### src/rtl/regfile_pkg.sv
// Shared definitions for the writeback-arbitrated register file: register indices,
// data width, FSM state encodings and the writeback request record.
package regfile_pkg;

  localparam int DATA_W = 64;
  localparam int NREGS  = 15;

  localparam logic [3:0] RAX   = 4'd0;
  localparam logic [3:0] RCX   = 4'd1;
  localparam logic [3:0] RDX   = 4'd2;
  localparam logic [3:0] RBX   = 4'd3;
  localparam logic [3:0] RSP   = 4'd4;
  localparam logic [3:0] RBP   = 4'd5;
  localparam logic [3:0] RSI   = 4'd6;
  localparam logic [3:0] RDI   = 4'd7;
  localparam logic [3:0] R8    = 4'd8;
  localparam logic [3:0] R9    = 4'd9;
  localparam logic [3:0] R10   = 4'd10;
  localparam logic [3:0] R11   = 4'd11;
  localparam logic [3:0] R12   = 4'd12;
  localparam logic [3:0] R13   = 4'd13;
  localparam logic [3:0] R14   = 4'd14;
  localparam logic [3:0] RNONE = 4'hF;

  localparam logic [0:0] IDLE    = 1'b0;
  localparam logic [0:0] DRAIN_M = 1'b1;

  typedef struct packed {
    logic [3:0]        dst;
    logic [DATA_W-1:0] val;
  } wb_req_t;

endpackage

### src/rtl/regfile_array.sv
// 15 x DATA_W architectural register storage: one synchronous write port and two
// asynchronous read ports; index RNONE reads as zero and swallows writes.
module regfile_array
  import regfile_pkg::*;
#(
  parameter logic [DATA_W-1:0] RSP_RESET = '0
) (
  input  logic              clk,
  input  logic              rst_n,
  input  logic              we,
  input  logic [3:0]        waddr,
  input  logic [DATA_W-1:0] wdata,
  input  logic [3:0]        raddr_a,
  input  logic [3:0]        raddr_b,
  output logic [DATA_W-1:0] rdata_a,
  output logic [DATA_W-1:0] rdata_b,
  output logic [DATA_W-1:0] rsp_q
);

  logic [DATA_W-1:0] mem [NREGS];

  always_ff @(posedge clk or negedge rst_n) begin
    if (!rst_n) begin
      for (int i = 0; i < NREGS; i++) begin
        mem[i] <= (i == int'(RSP)) ? RSP_RESET : '0;
      end
    end else if (we && waddr != RNONE) begin
      mem[waddr] <= wdata;
    end
  end

  assign rdata_a = (raddr_a == RNONE) ? '0 : mem[raddr_a];
  assign rdata_b = (raddr_b == RNONE) ? '0 : mem[raddr_b];
  assign rsp_q   = mem[RSP];

endmodule

### src/rtl/regfile_wb_ctrl.sv
// Register file with E/M writeback arbitration (E first, M drained one cycle later)
// and a pending-write scoreboard. Optional read forwarding: REGFILE_BYPASS_EN.
module regfile_wb_ctrl
  import regfile_pkg::*;
#(
  parameter logic [DATA_W-1:0] RSP_RESET = 64'd0
) (
  input  logic              clk,
  input  logic              rst_n,
  input  logic [3:0]        srcA,
  input  logic [3:0]        srcB,
  output logic [DATA_W-1:0] valA,
  output logic [DATA_W-1:0] valB,
  output logic              rd_stall,
  input  logic              e_valid,
  input  logic [3:0]        e_dst,
  input  logic [DATA_W-1:0] e_val,
  output logic              e_ready,
  input  logic              m_valid,
  input  logic [3:0]        m_dst,
  input  logic [DATA_W-1:0] m_val,
  output logic              m_ready,
  output logic              busy,
  output logic [DATA_W-1:0] rsp_dbg
);

  // Handshake: a request is taken on a rising edge where valid && ready. Both
  // readies drop together for the single DRAIN_M cycle; requesters must hold.

  logic [0:0]        state;
  wb_req_t           hold;
  // Bit 15 (RNONE) is never set, so a 4-bit index can address it safely.
  logic [15:0]       pending;
  logic              wr_en;
  logic [3:0]        wr_dst;
  logic [DATA_W-1:0] wr_val;
  logic [DATA_W-1:0] arr_a;
  logic [DATA_W-1:0] arr_b;

  assign e_ready = (state == IDLE);
  assign m_ready = (state == IDLE);
  assign busy    = (state == DRAIN_M);

  always_comb begin
    wr_en  = 1'b0;
    wr_dst = RNONE;
    wr_val = '0;
    if (state == DRAIN_M) begin
      wr_en  = 1'b1;
      wr_dst = hold.dst;
      wr_val = hold.val;
    end else if (e_valid) begin
      wr_en  = 1'b1;
      wr_dst = e_dst;
      wr_val = e_val;
    end else if (m_valid) begin
      wr_en  = 1'b1;
      wr_dst = m_dst;
      wr_val = m_val;
    end
  end

  always_ff @(posedge clk or negedge rst_n) begin
    if (!rst_n) begin
      state   <= IDLE;
      hold    <= '{dst: RNONE, val: '0};
      pending <= '0;
    end else begin
      case (state)
        IDLE: begin
          if (e_valid && m_valid) begin
            hold <= '{dst: m_dst, val: m_val};
            if (m_dst != RNONE) pending[m_dst] <= 1'b1;
            state <= DRAIN_M;
          end
        end
        DRAIN_M: begin
          pending[hold.dst] <= 1'b0;
          state             <= IDLE;
        end
        default: state <= IDLE;
      endcase
    end
  end

  regfile_array #(.RSP_RESET(RSP_RESET)) u_array (
    .clk     (clk),
    .rst_n   (rst_n),
    .we      (wr_en),
    .waddr   (wr_dst),
    .wdata   (wr_val),
    .raddr_a (srcA),
    .raddr_b (srcB),
    .rdata_a (arr_a),
    .rdata_b (arr_b),
    .rsp_q   (rsp_dbg)
  );

`ifdef REGFILE_BYPASS_EN
  // In IDLE the M value wins a same-index tie because it lands last.
  always_comb begin
    valA = arr_a;
    valB = arr_b;
    if (srcA != RNONE) begin
      if (state == DRAIN_M) begin
        if (pending[srcA]) valA = hold.val;
      end else if (m_valid && srcA == m_dst) begin
        valA = m_val;
      end else if (e_valid && srcA == e_dst) begin
        valA = e_val;
      end
    end
    if (srcB != RNONE) begin
      if (state == DRAIN_M) begin
        if (pending[srcB]) valB = hold.val;
      end else if (m_valid && srcB == m_dst) begin
        valB = m_val;
      end else if (e_valid && srcB == e_dst) begin
        valB = e_val;
      end
    end
  end
  assign rd_stall = 1'b0;
`else
  assign valA     = arr_a;
  assign valB     = arr_b;
  assign rd_stall = pending[srcA] | pending[srcB];
`endif

endmodule

### config.mk
export PLATFORM = asap7
export DESIGN_NAME = regfile_wb_ctrl
export DESIGN_NICKNAME = d
export VERILOG_FILES = /design/src/rtl/regfile_pkg.sv /design/src/rtl/regfile_array.sv /design/src/rtl/regfile_wb_ctrl.sv
export SDC_FILE = /design/constraint.sdc
export NUM_CORES = 2
export LEC_CHECK = 0
export ABC_AREA = 1
export BUFFER_PORTS_ARGS = -buffer_cell BUFx2_ASAP7_75t_R
export CORE_ASPECT_RATIO = 0.7
export CORE_UTILIZATION = 45
export CORNER = WC
export CTS_BUF_LIST = BUFx4_ASAP7_75t_R BUFx8_ASAP7_75t_R BUFx16f_ASAP7_75t_R
export CTS_CLUSTER_DIAMETER = 50
export CTS_CLUSTER_SIZE = 25
export DETAILED_ROUTE_END_ITERATION = 10
export GPL_TIMING_DRIVEN = 0
export PLACE_DENSITY_LB_ADDON = 0.1
export SLEW_MARGIN = 20
export SYNTH_ARGS = -nofsm -noshare
export SYNTH_HDL_FRONTEND = slang
export SYNTH_SLANG_ARGS = --single-unit
export TNS_END_PERCENT = 50
### constraint.sdc
# times in ps, capacitances in fF
create_clock -name clk -period 500 [get_ports clk]
set_input_delay 75 -clock clk [delete_from_list [all_inputs] [get_ports clk]]
set_output_delay 75 -clock clk [all_outputs]
set_load 2 [all_outputs]
* After elaboration in Yosys (flattened, before gate mapping) *
Index checks and enable logic that the tools add are counted.

operators by class
  $lt $le $gt $ge = 10
  equality and inequality tests = 6
  muxes and demuxes = 33
  bitwise operators = 8
  reductions and logical operators = 7

operator list
  kind                                                                    number
  960-bit bitwise mux                                                     1
  64-bit 2-to-1 mux                                                       10
  64-bit binary-select mux with 4-bit select                              2
  64-bit demux with 4-bit select                                          1
  16-bit 2-to-1 mux                                                       2
  16-bit one-hot mux with 2 select lines                                  1
  4-bit by 5-bit < comparator with 1-bit output (second input constant)   4
  16-bit bitwise AND                                                      1
  16-bit inverter                                                         1
  16-bit OR                                                               1
  5-bit >= comparator (second input constant)                             3
  4-bit inverter with 5-bit output                                        3
  4-bit 2-to-1 mux                                                        3
  1-bit binary-select mux with 4-bit select                               2
  1-bit demux with 4-bit select                                           2
  4-bit equality test (second input constant)                             2
  4-bit by 1-bit >= comparator with 1-bit output (second input constant)  2
  1-bit 2-to-1 mux                                                        8
  4-bit != test (second input constant)                                   2
  1-bit logical AND                                                       5
  5-bit by 1-bit < comparator with 1-bit output (second input constant)   1
  2-bit by 1-bit != test with 1-bit output (second input constant)        2
  2-bit AND reduction                                                     2
  1-bit one-hot mux with 2 select lines                                   1
  other kinds (2)                                                         2

storage, ports and cells
  register bits = 1045
  input port bits = 148
  output and inout port bits = 196

* Depth between registers and ports, before layout *
  depth in word-level cells = 9
  depth in mapped cells = 11
  gate-level depth less buffers = 8

* Cells and area by module *
Synthesis repeated with hierarchy kept, for this count alone.

second synthesis, totals
  cells, all modules = 7949
  area, all modules = 1064.223 µm²

modules (own cells, without submodules)
  module           instances  cells each  area each (µm²)
  regfile_array    1          7257        976.758
  regfile_wb_ctrl  1          692         87.465

* Least setup slack after synthesis *
OpenSTA, ideal clock, no wires.

  kind = register -> register
  start point = register state (netlist: busy)
  end point = register u_array.mem[747] (netlist name)
  arrival time = 460.7 ps
  required time = 463.1 ps
  setup slack = 2.5 ps
  stages on the path, launching flop included = 11
  cell sequence = DFFASRHQNx1 -> BUFx6f -> NAND2x1 -> NOR2x1 -> NOR2x2 -> NOR2x2 -> INVx2 -> BUFx3 -> BUFx2 -> OAI21x1 -> NAND2x1

between the ends
  longest elaborated chain between the ends = 7

RTL lines
  item                                                                                                               RTL line               source
  start: declaration                                                                                                 regfile_wb_ctrl.sv:30  logic [0:0] state;
  start signal: assignment                                                                                           regfile_wb_ctrl.sv:65  state <= IDLE;
  start signal: assignment                                                                                           regfile_wb_ctrl.sv:74  state <= DRAIN_M;
  start signal: assignment                                                                                           regfile_wb_ctrl.sv:79  state <= IDLE;
  4-bit 2-to-1 mux                                                                                                   regfile_wb_ctrl.sv:48  if (state == DRAIN_M) begin
  4-bit inverter with 5-bit output (implied by the code)                                                             regfile_array.sv:28    mem[waddr] <= wdata;
  5-bit >= comparator (implied by the code) / 5-bit by 1-bit < comparator with 1-bit output (equally long branches)  regfile_array.sv:28
  1-bit logical AND (implied by the code)                                                                            regfile_array.sv:28
  64-bit 2-to-1 mux (implied by the code)                                                                            regfile_array.sv:28
  64-bit demux with 4-bit select                                                                                     regfile_array.sv:28
  960-bit bitwise mux                                                                                                regfile_array.sv:28
  end signal: indexed assignment                                                                                     regfile_array.sv:25    mem[i] <= (i == int'(RSP)) ? RSP_RESET : '0;
  end signal: indexed assignment                                                                                     regfile_array.sv:28
  end: declaration                                                                                                   regfile_array.sv:20    logic [DATA_W-1:0] mem [NREGS];

Parallel ways exist; a longest one is shown, timed or not.
A chain may end at the register's enable or synchronous reset.

* Final worst setup path *
  start point = input port srcB[0]
  end point = output port valB[19]

between the ends
  longest elaborated chain between the ends = 5

RTL lines
  item                                                    RTL line               source
  start: declaration                                      regfile_wb_ctrl.sv:11  input logic [3:0] srcB,
  4-bit inverter with 5-bit output (implied by the code)  regfile_array.sv:33    assign rdata_b = (raddr_b == RNONE) ? '0 : mem[raddr_b];
  64-bit binary-select mux with 4-bit select              regfile_array.sv:33
  64-bit 2-to-1 mux (implied by the code) (2 in series)   regfile_array.sv:33
  64-bit 2-to-1 mux (*)                                   regfile_array.sv:33
  end: declaration                                        regfile_wb_ctrl.sv:13  output logic [DATA_W-1:0] valB,

Every way passes the cells marked *; elsewhere a longest branch is shown, timed or not. The select of a mux whose other input is x is not followed.

==> results_dict.tcl <==
set metrics [dict create \
    timing.rr.start "busy" \
    start_kind "primary input" \
    hpwl_mm 37.1 \
    yosysUniqueCellTypes 26 \
    fin_crit_ps 557 \
    drc 0 \
    finalHoldViolCount 0 \
    syn_inst 9163 \
    yosys_register_bits 1045 \
    fin_crit_sh_pct 111 \
    worst_pin_slew_ps 174 \
    hp-class "in -> async" \
    cp_max_fo 10 \
    insertedDiodeCount 0 \
    grt-ovfl-total 0 \
    hold_slack_ps 19.7 \
    synth_top_cell_by_area "DFFASRHQNx1" \
    status "finished with violations" \
    port_buffers 340 \
    synth_comb_area_leader "compound AO/OA/AOI/OAI gates" \
    synthArstFlopShare_pct 100 \
    post-route-util_pct 53.4 \
    setup_viol 1096 \
    routed_wl_mm 48.8 \
    grt_pass1_vias 83100 \
    grt_max_degree 57 \
    cts-htree-levels 2 \
    place_congestion 0.674 \
    cts_root_buffer "BUFx16f" \
    numCtsBuffers 47 \
    crit_type "in -> out" \
    synth_area_per_cell_um2 0.127 \
    clk_pin_slew_ps 27 \
    syn_area_um2 1170 \
    fp.dieW_um 62.9 \
    drive_gt1_share_pct 29.4 \
    routedWlPerCell_um 4.21 \
    synthAdderAreaFrac_pct 0 \
    ff_latch_area_um2 396 \
    grtUsageTotal_pct 19.9 \
    slew_headroom_pct 45.7 \
    power.density_nw_per_um2 6800 \
    reg2reg_setup_slack_ps -47 \
    drt_first_pass_iters 5 \
    synth_top_area_share_pct 33.9 \
    clock_sinks 1045 \
    clk_latency_ps 136 \
    fillCellCount 13900 \
    nets 11200 \
    die_h_um 44.6 \
    cts_tree "built" \
    synthSimpleGateAreaFrac_pct 20.0 \
    start_util_pct 45.3 \
    drt_iter0_markers 1923 \
    rows 157 \
    leakage_nw 13300 \
    finalMaxSlewViolations 0 \
    end_kind "output port" \
    violations "setup timing" \
    cp.arrival_ps 482 \
    clock_skew_ps 13.6 \
    stdcell_area_um2 1380 \
    ios 344 \
    drv_cap 0 \
    dieArea_um2 2810 \
    ys_seq_area_share_pct 33.9 \
    yosysWarnings 1 \
    vias 104000 \
    vdd_drop_max_v 0.00331 \
    core_um2 2580 \
    setup_ws_ps -57.5 \
    synth-compound-area-share_pct 35.7 \
    grt_pass1_wl_mm 63.7 \
    synthXorXnorAreaFrac_pct 0 \
    final_cell_mix "OAI21x1, DFFASRHQNx1, TIEHIx1, NAND2x1, OA21x2" \
    multiInputGateArea_um2 657 \
    yosys-top-cells-area "DFFASRHQNx1, OAI21x1, NAND2x1, OA21x2, NAND3x1" \
    rr_worst_depth 11 \
    antenna_left 0 \
    synth_ff_type "DFFASRHQNx1" \
    routed_via_density 9.02 \
    areaGrowthSynthToFinish_pct 17.9 \
    r2r-end "u_array.mem[517]" \
    final_common_cell "OAI21x1" \
    placed_cell_area_um2 1260 \
    rsz0062_at_grt "yes" \
    worst-endpoint-required_ps 425 \
    cts_buffer_depth 3 \
    fmax_ghz 1.79 \
]
what timing repair did:
item	4_1_cts	5_1_grt
setup endpoints to repair	1094	1142
gates resized for setup	1988	308
hold buffers	138	0
cloned	21	11
setup buffers	307	6
pin swaps	300	36
endpoints found under the hold margin	118	0
worst max path at each step:
stage	start	endpoint	slack (ps)	cells past startpoint
2_1_floorplan	busy	u_array.mem[747]	2	10
3_3_place_gp	rst_n	hold[66]	-4261	1
3_5_place_dp	srcA[0]	valA[63]	-283	10
4_1_cts	busy	u_array.mem[811]	-53	11
5_1_grt	busy	u_array.mem[118]	-58	12
6_report	srcB[0]	valB[19]	-57	10
critical path, cell delays in order:
cell and delay, ps:
BUFx4f 31, BUFx12f 38, BUFx12f 40, BUFx12f 41, NAND2x1 28, AO21x1 36
AOI21x1 23, OAI21x1 48, NAND2x1 40, BUFx3 41
cell usage after synthesis, types with 2 or more instances:
| cell | number |
|---|---|
| NOR2x1 | 348 |
| BUFx2 | 797 |
| AO21x1 | 683 |
| INVx1 | 1046 |
| BUFx4f | 5 |
| AOI21x1 | 200 |
| AND3x1 | 278 |
| OA211x2 | 3 |
| OA21x2 | 894 |
| BUFx3 | 123 |
| DFFASRHQNx1 | 1045 |
| BUFx6f | 32 |
| AOI22x1 | 2 |
| NAND2x1 | 1057 |
| NAND3x1 | 512 |
| NAND2x2 | 9 |
| BUFx4 | 3 |
| AND2x2 | 26 |
| NOR2x2 | 6 |
| OAI21x1 | 2074 |
| INVx2 | 15 |
through the flow:
stage	std cells	worst slack, ps	total power, mW	TNS [ps]
final	11600	-57.5	9.36	-30186
after global routing	11600	-58.0	9.61	-38480
after CTS	11600	-52.8	9.21	-35699
after detailed placement	11000	-283	7.55	-131217
after global placement	11000	-4261	7.53	-3466200
after floorplan	10200	2.49	6.67	0
cell families after synthesis:
group,Yosys count
flip-flops,1045
AND/OR/NAND/NOR,2238
AO/OA/AOI/OAI,3856
buffers and inverters,2023
other,1
registers in the layout, indices dropped and copies added (netlist names):
| name | count |
|---|---|
| busy | 1 |
| pending | 16 |
| hold | 68 |
| u_array.rsp_q | 64 |
| u_array.mem | 896 |
power breakdown:
group | leakage, nW | internal, mW | total, mW | switching [mW]
Combinational | 10600 | 1.89 | 4.93 | 3.03
Sequential | 2310 | 2.82 | 3.21 | 0.385
Clock | 348 | 0.529 | 1.22 | 0.694
Total | 13300 | 5.24 | 9.36 | 4.11
per-layer routing:
| layer | global-route usage [%] | routed length (um) | vias to the layer above |
|---|---|---|---|
| M6 | 0.204 | 152 | 24 |
| M7 | 0.286 | 84 | - |
| M2 | 46.8 | 16300 | 58500 |
| M1 | - | - | 32900 |
| M4 | 12.3 | 9850 | 1181 |
| M5 | 4.41 | 1820 | 116 |
| M3 | 35.3 | 20600 | 11600 |
final cells by class:
type | instances | area share, %
Buffer | 957 | 8.45
Clock buffer | 49 | 1.14
Clock inverter | 1 | 0.00635
Inverter | 1062 | 3.85
Multi-Input combinational cell | 6094 | 47.7
Sequential cell | 1045 | 28.8
Tap cell | 473 | 1.00
Tie cell | 1045 | 3.32
Timing Repair Buffer | 844 | 5.72
Timing Repair inverter | 1 | 0.00635
(Power assumes the default switching activity.)
